## src/rtl/ac_throttle_aggregator.sv

```systemverilog
// ac_throttle_aggregator
// Merges NUM_SRC active-low board throttle sources into NUM_OUT active-low
// CPU throttle pins. Each source is double-flop synchronised, then
// glitch-filtered (FILTER_CYCLES consecutive differing samples to change).
// A static routing map plus a runtime mask select the sources that drive each
// output, and every output assertion is stretched to MIN_ASSERT_CYCLES.
// A sticky per-source event latch records filtered assertions.
//
// Optional feature: define AC_THROTTLE_EVENT_CNT_EN to add oEventCnt, one
// saturating 8-bit assertion counter per source.
//
// Handshake note: there is no valid/ready traffic here; iClrEvents is a
// single-cycle strobe, and every other input is a level.
module ac_throttle_aggregator #(
  parameter int NUM_SRC = 4,
  parameter int NUM_OUT = 2,
  parameter logic [NUM_OUT*NUM_SRC-1:0] ROUTE_MAP = {NUM_OUT*NUM_SRC{1'b1}},
  parameter int FILTER_CYCLES = 4,
  parameter int MIN_ASSERT_CYCLES = 16
) (
  input  logic                 iClk,
  input  logic                 iRst,
  input  logic [NUM_SRC-1:0]   iSrc_n,
  input  logic [NUM_SRC-1:0]   iSrcMask,
  input  logic                 iClrEvents,
  output logic [NUM_OUT-1:0]   oThrottle_n,
  output logic [NUM_SRC-1:0]   oSrcFilt_n,
  output logic [NUM_SRC-1:0]   oEventLatch
`ifdef AC_THROTTLE_EVENT_CNT_EN
  ,
  output logic [NUM_SRC*8-1:0] oEventCnt
`endif
);

  localparam int FW = $clog2(FILTER_CYCLES + 1);
  localparam int MW = $clog2(MIN_ASSERT_CYCLES + 1);

  typedef enum logic [1:0] {
    ST_IDLE   = 2'd0,
    ST_ASSERT = 2'd1,
    ST_HOLD   = 2'd2
  } state_t;

  logic [NUM_SRC-1:0] sync1;
  logic [NUM_SRC-1:0] sync2;
  logic [NUM_SRC-1:0] filt_n;
  logic [FW-1:0]      filt_cnt [NUM_SRC];
  logic [NUM_SRC-1:0] filt_flip;
  logic [NUM_SRC-1:0] filt_fall;
  logic [NUM_OUT-1:0] req;

  // Per-output stretch state, kept visible for hierarchical probing.
  state_t             stretch_state [NUM_OUT];
  logic [MW-1:0]      stretch_cnt   [NUM_OUT];

  assign oSrcFilt_n = filt_n;

  // Two-flop synchroniser; resets to the deasserted (high) level.
  always_ff @(posedge iClk or posedge iRst) begin
    if (iRst) begin
      sync1 <= '1;
      sync2 <= '1;
    end else begin
      sync1 <= iSrc_n;
      sync2 <= sync1;
    end
  end

  // Flip and falling-edge detection: the filter changes state on the
  // FILTER_CYCLES-th consecutive edge where synced and filtered disagree.
  always_comb begin
    filt_flip = '0;
    filt_fall = '0;
    for (int s = 0; s < NUM_SRC; s++) begin
      filt_flip[s] = (sync2[s] != filt_n[s]) &&
                     (filt_cnt[s] == FW'(FILTER_CYCLES - 1));
      filt_fall[s] = filt_flip[s] & filt_n[s];
    end
  end

  // Symmetric glitch filter: count disagreeing samples, clear on agreement.
  always_ff @(posedge iClk or posedge iRst) begin
    if (iRst) begin
      filt_n <= '1;
      for (int s = 0; s < NUM_SRC; s++) filt_cnt[s] <= '0;
    end else begin
      for (int s = 0; s < NUM_SRC; s++) begin
        if (sync2[s] != filt_n[s]) begin
          if (filt_flip[s]) begin
            filt_n[s]   <= ~filt_n[s];
            filt_cnt[s] <= '0;
          end else begin
            filt_cnt[s] <= filt_cnt[s] + FW'(1);
          end
        end else begin
          filt_cnt[s] <= '0;
        end
      end
    end
  end

  // Output request: any routed, unmasked, asserted filtered source.
  always_comb begin
    req = '0;
    for (int o = 0; o < NUM_OUT; o++) begin
      for (int s = 0; s < NUM_SRC; s++) begin
        req[o] = req[o] | (ROUTE_MAP[o*NUM_SRC+s] & ~iSrcMask[s] & ~filt_n[s]);
      end
    end
  end

  // Stretch FSM per output: minimum-width ASSERT phase, then HOLD while
  // the request persists. The counter is loaded only on entry to ASSERT.
  always_ff @(posedge iClk or posedge iRst) begin
    if (iRst) begin
      oThrottle_n <= '1;
      for (int o = 0; o < NUM_OUT; o++) begin
        stretch_state[o] <= ST_IDLE;
        stretch_cnt[o]   <= '0;
      end
    end else begin
      for (int o = 0; o < NUM_OUT; o++) begin
        case (stretch_state[o])
          ST_IDLE: begin
            if (req[o]) begin
              stretch_state[o] <= ST_ASSERT;
              stretch_cnt[o]   <= MW'(MIN_ASSERT_CYCLES - 1);
              oThrottle_n[o]   <= 1'b0;
            end
          end
          ST_ASSERT: begin
            if (stretch_cnt[o] == '0) begin
              if (req[o]) begin
                stretch_state[o] <= ST_HOLD;
              end else begin
                stretch_state[o] <= ST_IDLE;
                oThrottle_n[o]   <= 1'b1;
              end
            end else begin
              stretch_cnt[o] <= stretch_cnt[o] - MW'(1);
            end
          end
          ST_HOLD: begin
            if (!req[o]) begin
              stretch_state[o] <= ST_IDLE;
              oThrottle_n[o]   <= 1'b1;
            end
          end
          default: begin
            stretch_state[o] <= ST_IDLE;
            oThrottle_n[o]   <= 1'b1;
          end
        endcase
      end
    end
  end

  // Sticky event latch; a new falling edge beats a simultaneous clear.
  always_ff @(posedge iClk or posedge iRst) begin
    if (iRst) begin
      oEventLatch <= '0;
    end else begin
      oEventLatch <= (oEventLatch & ~{NUM_SRC{iClrEvents}}) | filt_fall;
    end
  end

`ifdef AC_THROTTLE_EVENT_CNT_EN
  logic [NUM_SRC-1:0][7:0] evt_cnt;

  assign oEventCnt = evt_cnt;

  // Saturating assertion counters; clear with a coincident event yields 1.
  always_ff @(posedge iClk or posedge iRst) begin
    if (iRst) begin
      evt_cnt <= '0;
    end else begin
      for (int s = 0; s < NUM_SRC; s++) begin
        if (iClrEvents) begin
          evt_cnt[s] <= filt_fall[s] ? 8'd1 : 8'd0;
        end else if (filt_fall[s] && (evt_cnt[s] != 8'hFF)) begin
          evt_cnt[s] <= evt_cnt[s] + 8'd1;
        end
      end
    end
  end
`endif

endmodule

```

## config.mk

```make
export PLATFORM = ihp-sg13g2
export DESIGN_NAME = ac_throttle_aggregator
export DESIGN_NICKNAME = d
export VERILOG_FILES = /design/src/rtl/ac_throttle_aggregator.sv
export SDC_FILE = /design/constraint.sdc
export NUM_CORES = 1
export LEC_CHECK = 0
export ABC_CLOCK_PERIOD_IN_PS = 1600
export BUFFER_PORTS_ARGS = -buffer_cell sg13g2_buf_2
export CORE_ASPECT_RATIO = 0.7
export CORE_MARGIN = 35
export CORE_UTILIZATION = 55
export DETAILED_ROUTE_END_ITERATION = 8
export PLACE_DENSITY_LB_ADDON = 0.2
export RECOVER_POWER = 100
export SLEW_MARGIN = 20
export SYNTH_ARGS = -nofsm -noshare
export SYNTH_HDL_FRONTEND = slang
export SYNTH_SLANG_ARGS = --single-unit
```

## constraint.sdc

```tcl
create_clock -name iClk -period 1.6 [get_ports iClk]
set_input_delay 0.16 -clock iClk [delete_from_list [all_inputs] [get_ports iClk]]
set_output_delay 0.16 -clock iClk [all_outputs]
set_load 0.05 [all_outputs]
```

==> results of run 1 <==
==> worst max-delay path, delay by kind of cell (launching register included) <==
family,cells,cell delay (ns)
flip-flops,1,0.20
AND/OR/NAND/NOR,4,0.54
buffers and inverters,1,0.21
==> through the flow <==
stage / setup slack, ns / hold slack, ns / cells / total power (W) / util [%]
floorplan: 0.464 / 0.184 / 190 / 0.00267 / -
global placement: 0.515 / 0.186 / 218 / 0.00285 / 64.4
detailed placement: 0.484 / 0.190 / 218 / 0.00290 / 64.4
CTS: 0.505 / 0.0284 / 231 / 0.00335 / 67.1
global route: 0.382 / 0.0248 / 231 / 0.00346 / 66.6
finish: 0.515 / 0.0415 / 231 / 0.00330 / 66.6
==> routing by layer <==
metal / vias up / GRT usage [%] / wire (um)
Metal5: - / 0 / 0
Metal4: 0 / 0 / 117
Metal3: 33 / 5.11 / 2160
Metal2: 621 / 8.98 / 3030
Metal1: 747 / - / -
==> sequential cells by signal, indices dropped and copies added (netlist names) <==
signal / count
oThrottle_n: 2
stretch_cnt: 10
oEventLatch: 4
sync1: 4
sync2: 4
oSrcFilt_n: 4
filt_cnt: 12
stretch_state: 4
==> final cells by class <==
| class | instances | area share (%) |
|---|---|---|
| clock buffers | 9 | 3.45 |
| clock inverters | 4 | 0.574 |
| inverters | 21 | 3.02 |
| multi-input cells | 124 | 30.1 |
| flip-flops and latches | 44 | 56.9 |
| repair buffers | 29 | 6.03 |
==> how the worst min path moves through the flow <==
stage / from / to / slack (ns) / depth (start not counted)
3_5_place_dp: sync1[2] / sync2[2] / 0.19 / 0
3_3_place_gp: sync1[2] / sync2[2] / 0.19 / 0
4_1_cts: iSrc_n[0] / sync1[0] / 0.03 / 2
6_report: iSrc_n[0] / sync1[0] / 0.04 / 2
5_1_grt: iSrc_n[3] / sync1[3] / 0.02 / 2
2_1_floorplan: sync1[0] / sync2[0] / 0.18 / 0
==> kinds of logic (layout without fill, tap and decap cells) <==
group           Yosys count  count (layout)
buf+inv                  22              63
simple gates             87              87
flops                    44              44
compound gates           29              29
xor+xnor                  8               8
==> power by group through the flow <==
| stage | sequential, W | combinational [W] | clock [W] |
|---|---|---|---|
| final | 0.00207 | 0.000788 | 0.000441 |
| after detailed placement | 0.00209 | 0.000808 | 0 |
| after global placement | 0.00208 | 0.000767 | 0 |
| after floorplan | 0.00208 | 0.000598 | 0 |
| after CTS | 0.00207 | 0.000817 | 0.000456 |
| after global routing | 0.00209 | 0.000882 | 0.000490 |
==> cells in the mapped netlist <==
| library cell | count | area [sq um] |
|---|---|---|
| or2_1 | 2 | 18.1 |
| nor2b_1 | 1 | 9.07 |
| and3_1 | 1 | 12.7 |
| nand4_1 | 2 | 21.8 |
| nor4_1 | 3 | 32.7 |
| nand2b_1 | 5 | 45.4 |
| o21ai_1 | 20 | 181 |
| nor4_2 | 1 | 21.8 |
| a22oi_1 | 1 | 10.8 |
| and2_1 | 3 | 27.2 |
| or3_1 | 3 | 38.1 |
| buf_4 | 1 | 14.5 |
| a21o_1 | 1 | 12.7 |
| a21oi_1 | 5 | 45.4 |
| nor2_1 | 29 | 210 |
| nand3_1 | 12 | 109 |
| or4_1 | 1 | 14.5 |
| dfrbpq_1 | 44 | 2160 |
| nand2_2 | 1 | 10.9 |
| nor3_1 | 4 | 36.3 |
| a221oi_1 | 2 | 29.0 |
| nand2_1 | 18 | 131 |
| inv_1 | 21 | 114 |
| xnor2_1 | 8 | 116 |
| nand2b_2 | 1 | 14.5 |
==> cells in the final DEF, fill, tap and decap left out <==
cell type,instances
nor4_2,1
a21o_1,1
dfrbpq_1,44
buf_4,9
nor2_1,29
nand3_1,12
inv_1,25
a22oi_1,1
buf_2,10
nand4_1,2
or3_1,3
nand2_1,19
nor2b_1,1
xnor2_1,8
nor3_1,4
or2_1,2
o21ai_1,20
a221oi_1,2
a21oi_1,5
and3_1,1
nand2b_1,6
and2_1,3
buf_1,19
nor4_1,3
or4_1,1
==> flow_metrics.env, run 1 <==
export IMPL_grt_pass1_wl_um=8480
export IMPL_hold_class="input port to register"
export IMPL_r2r_end="stretch_cnt[6]"
export IMPL_detail_route_wl_per_cell_um=23.0
export IMPL_dieArea_sq_mm=0.0224
export IMPL_cts_sinks=44
export IMPL_overflow=0
export IMPL_root_buffer="buf_4"
export IMPL_synth_distinct_cells=25
export IMPL_final_setup_tns_ns=0
export IMPL_crit_start="oSrcFilt_n[1]"
export IMPL_cpMaxStageDelayCell="nand4_1"
export IMPL_cp_required_ns=1.70
export IMPL_status="complete, no violations"
export IMPL_maxSlewViolCount=0
export IMPL_tritoncts="done"
export IMPL_peakVddDrop_mv=4.74
export IMPL_ys_ff_latch=44
export IMPL_grt_pass1_vias=1405
export IMPL_cp_arrival_ns=1.18
export IMPL_post_dp_cell_area_sq_mm=0.00367
export IMPL_io_pins=21
export IMPL_endpoint="stretch_cnt[6]"
export IMPL_regArea_sq_mm=0.00216
export IMPL_synth_xor_area_share_pct=3.38
export IMPL_cp_end_kind="register"
export IMPL_drtIter0Drc=60
export IMPL_grt_max_degree=9
export IMPL_fin_area_sq_mm=0.00379
export IMPL_worst_setup_path_start_kind="register"
export IMPL_dr_pass1_iters=4
export IMPL_clkPwrFrac_pct=13.4
export IMPL_fmax_ghz=0.921
export IMPL_p_seq_share_pct=62.8
export IMPL_internal_power_w=0.00240
export IMPL_die_y_um=136
export IMPL_yosys_area_share_simple_pct=21.9
export IMPL_num_vias=1401
export IMPL_cts_buffers=9
export IMPL_cts_setup_buffers=0
export IMPL_avgSynthCellArea_sq_um=18.1
export IMPL_synth_cell_area_sq_mm=0.00343
export IMPL_track_usage_pct=3.41
export IMPL_synth_mux_area_share_pct=0
export IMPL_multi_input_area_sq_mm=0.00114
export IMPL_finalCritPeriodShare_pct=67.8
export IMPL_syn_inst=190
export IMPL_cp_max_fo=8
export IMPL_rsz0062_at_grt="no"
export IMPL_cts_resized=0
export IMPL_vias_per_cell=6.06
export IMPL_fp_row_count=16
export IMPL_power_leakage_nw=138
export IMPL_tightest_slew_ns=0.337
export IMPL_drv_cap=0
export IMPL_start_util_pct=60.3
export IMPL_cts_hold_buf=0
export IMPL_fin_skew_ns=0.00318
export IMPL_r2r_start="oSrcFilt_n[1]"
export IMPL_ys_warn_count=1
export IMPL_slowest_delay_ns=0.31
export IMPL_synth_compound_area_share_pct=8.14
export IMPL_fin_crit_ns=1.09
export IMPL_hpwl_um=4220
export IMPL_htree_levels=3
export IMPL_power_switching_w=0.000902
export IMPL_grt_antenna_before_repair=0
export IMPL_taps=0
export IMPL_diodes=0
export IMPL_ant_nets=0
export IMPL_synth_nets=201
export IMPL_layout_nets=240
export IMPL_swShare_pct=27.3
export IMPL_path_class="register to register"
export IMPL_numPortBuffers=20
export IMPL_synth_seq_area_share_pct=62.8
export IMPL_core_area_sq_mm=0.00569
export IMPL_areaGrowthSynthToFinish_pct=10.4
export IMPL_drc=0
export IMPL_path_cells="nand2b_1, nand4_1, buf_1, nand2_1, nand3_1"
export IMPL_setup_violations=0
export IMPL_clk_latency_ns=0.22
export IMPL_synth_comb_area_leader="simple AND/OR/NAND/NOR gates"
export IMPL_final_fill_count=280
export IMPL_gp_congestion=0.485
export IMPL_rr_worst_depth=5
export IMPL_powerDensity_mw_per_mm2=871
export IMPL_die_x_um=164
export IMPL_combPwrFrac_pct=23.9
export IMPL_drv_fanout=0
export IMPL_slew_headroom_pct=86.6
export IMPL_cts_path_max_buffers=2
export IMPL_finalHoldViolations=0
export IMPL_drive_above_1_share_pct=8.66
export IMPL_rrSetupSlack_ns=0.51
export IMPL_path_clk_slew_ns=0.04
export IMPL_routed_wirelength_um=5300
Note: power is estimated with default switching activity, not from simulation.
==> run 2: changes to the inputs <==
- ABC_CLOCK_PERIOD_IN_PS: 1600 -> 950
- CORE_UTILIZATION: 55 -> 51
- clock period: 1.6 -> 0.95 ns (I/O delays scaled with it)
==> flow_metrics.env, run 2 (synthesized netlist as in run 1, its figures left out) <==
export IMPL_maxSlewViolCount=0
export IMPL_die_x_um=168
export IMPL_drc=0
export IMPL_core_area_sq_mm=0.00629
export IMPL_dr_pass1_iters=4
export IMPL_diodes=0
export IMPL_taps=0
export IMPL_cp_max_fo=7
export IMPL_grt_pass1_wl_um=8790
export IMPL_detail_route_wl_per_cell_um=22.8
export IMPL_whs_endpoint="oEventLatch[1]"
export IMPL_final_setup_tns_ns=0
export IMPL_cts_buffers=9
export IMPL_drtIter0Drc=36
export IMPL_vias_per_cell=5.71
export IMPL_grt_max_degree=9
export IMPL_holdPathStages=2
export IMPL_overflow=0
export IMPL_hold_class="input port to register"
export IMPL_htree_levels=3
export IMPL_cp_end_kind="register"
export IMPL_final_cell_mix="dfrbpq_1 (41), nor2_1 (29), inv_1 (25)"
export IMPL_fin_crit_ns=0.897
export IMPL_final_common_cell="dfrbpq_1"
export IMPL_io_pins=21
export IMPL_dieArea_sq_mm=0.0233
export IMPL_ant_nets=0
export IMPL_cts_sinks=44
export IMPL_numPortBuffers=20
export IMPL_fin_ws_ns=0.0527
export IMPL_areaGrowthSynthToFinish_pct=15.2
export IMPL_hpwl_um=4390
export IMPL_peakVddDrop_mv=7.43
export IMPL_routed_wirelength_um=5480
export IMPL_powerDensity_mw_per_mm2=1440
export IMPL_die_y_um=139
export IMPL_r2r_end="oThrottle_n[0]"
export IMPL_drive_above_1_share_pct=12.9
export IMPL_slew_headroom_pct=90.6
export IMPL_layout_nets=249
export IMPL_largest_register_ffs=12
export IMPL_clk_latency_ns=0.23
export IMPL_rsz0062_at_grt="no"
export IMPL_path_clk_slew_ns=0.05
export IMPL_finalCritPeriodShare_pct=94.4
export IMPL_reg_top3="filt_cnt x12, stretch_cnt x10"
export IMPL_gp_congestion=0.471
export IMPL_start_util_pct=54.6
export IMPL_power_leakage_nw=168
export IMPL_grt_pass1_vias=1448
export IMPL_drv_cap=0
export IMPL_grt_antenna_before_repair=0
export IMPL_track_usage_pct=3.30
export IMPL_setup_violations=0
export IMPL_root_buffer="buf_4"
export IMPL_rrSetupSlack_ns=0.05
export IMPL_hp_start="iClrEvents"
export IMPL_r2r_start="oSrcFilt_n[0]"
export IMPL_cts_path_max_buffers=2
export IMPL_worst_setup_path_start_kind="register"
export IMPL_tightest_slew_ns=0.234
export IMPL_status="complete, no violations"
export IMPL_final_fill_count=311
export IMPL_rr_worst_depth=6
export IMPL_path_class="register to register"
export IMPL_cp_arrival_ns=0.98
export IMPL_dp_slack_ns=0.00362
export IMPL_fin_skew_ns=0.00502
export IMPL_finalHoldViolations=0
export IMPL_fp_row_count=17
export IMPL_largest_register="filt_cnt"
export IMPL_fmax_ghz=1.11
export IMPL_num_vias=1370
export IMPL_tritoncts="done"
export IMPL_drv_fanout=0
export IMPL_cp_required_ns=1.04
-- run 2: cell count changes in the layout (fill, tap and decap cells not counted), sizes merged --
| cell | delta |
|---|---|
| dlygate4sd3 | +4 |
| buf | +5 |
-- run 2: per-stage QoR --
step	cells	total power (W)	util, %	area, sq um	hold slack [ns]
6_report	240	0.00570	62.9	3960	0.0514
3_3_place_gp	221	0.00484	58.9	3710	0.185
2_1_floorplan	190	0.00450	-	3430	0.146
4_1_cts	240	0.00573	62.9	3960	0.0425
5_1_grt	240	0.00600	62.9	3960	0.0409
3_5_place_dp	221	0.00492	58.9	3710	0.184
-- run 2: layer usage --
layer | wire length [um] | up-vias | global-route usage (%) | part of all wire (%)
Metal1 | - | 763 | - | -
Metal2 | 3130 | 597 | 8.25 | 57
Metal3 | 2330 | 10 | 5.26 | 42
Metal4 | 21 | 0 | 0 | 0.38
Metal5 | 0 | - | 0 | 0
-- run 2: how the worst max path moves through the flow --
| stage | startpoint | end | slack (ns) | cells past startpoint |
|---|---|---|---|---|
| floorplan | stretch_state[1] | stretch_cnt[2] | 0.12 | 4 |
| global placement | oSrcFilt_n[3] | stretch_cnt[5] | 0.05 | 5 |
| detailed placement | oSrcFilt_n[3] | oThrottle_n[0] | 0.004 | 5 |
| CTS | stretch_cnt[2] | stretch_cnt[2] | 0.03 | 4 |
| global route | oSrcFilt_n[1] | oThrottle_n[1] | 0.007 | 6 |
| finish | oSrcFilt_n[0] | oThrottle_n[0] | 0.05 | 6 |
-- run 2: worst max-delay path, stage by stage, from the launching register on --
cell	delay, ns
dfrbpq_1	0.21
nand2b_1	0.06
nand4_1	0.05
buf_4	0.10
buf_2	0.11
a21oi_1	0.06
nor4_2	0.16
-- run 2: power breakdown --
| group | switching (W) | total, W | internal (W) |
|---|---|---|---|
| clock | 0.000384 | 0.000745 | 0.000360 |
| combinational | 0.000888 | 0.00146 | 0.000568 |
| sequential | 0.000290 | 0.00350 | 0.00321 |
| total | 0.00156 | 0.00570 | 0.00414 |
-- run 2: final cells by class --
type | count | area, sq um | area share, %
Clock inverter | 4 | 21.8 | 0.550
Inverter | 21 | 114 | 2.89
Timing Repair Buffer | 38 | 339 | 8.58
Clock buffer | 9 | 131 | 3.30
Multi-Input combinational cell | 124 | 1190 | 30.0
Sequential cell | 44 | 2160 | 54.6
-- run 2: timing repair --
item	4_1_cts	5_1_grt
pin swaps	2	0
hold buffers	4	0
setup buffers	2	0
setup endpoints to repair	2	3
gates resized for setup	1	7
hold endpoints to repair	4	0
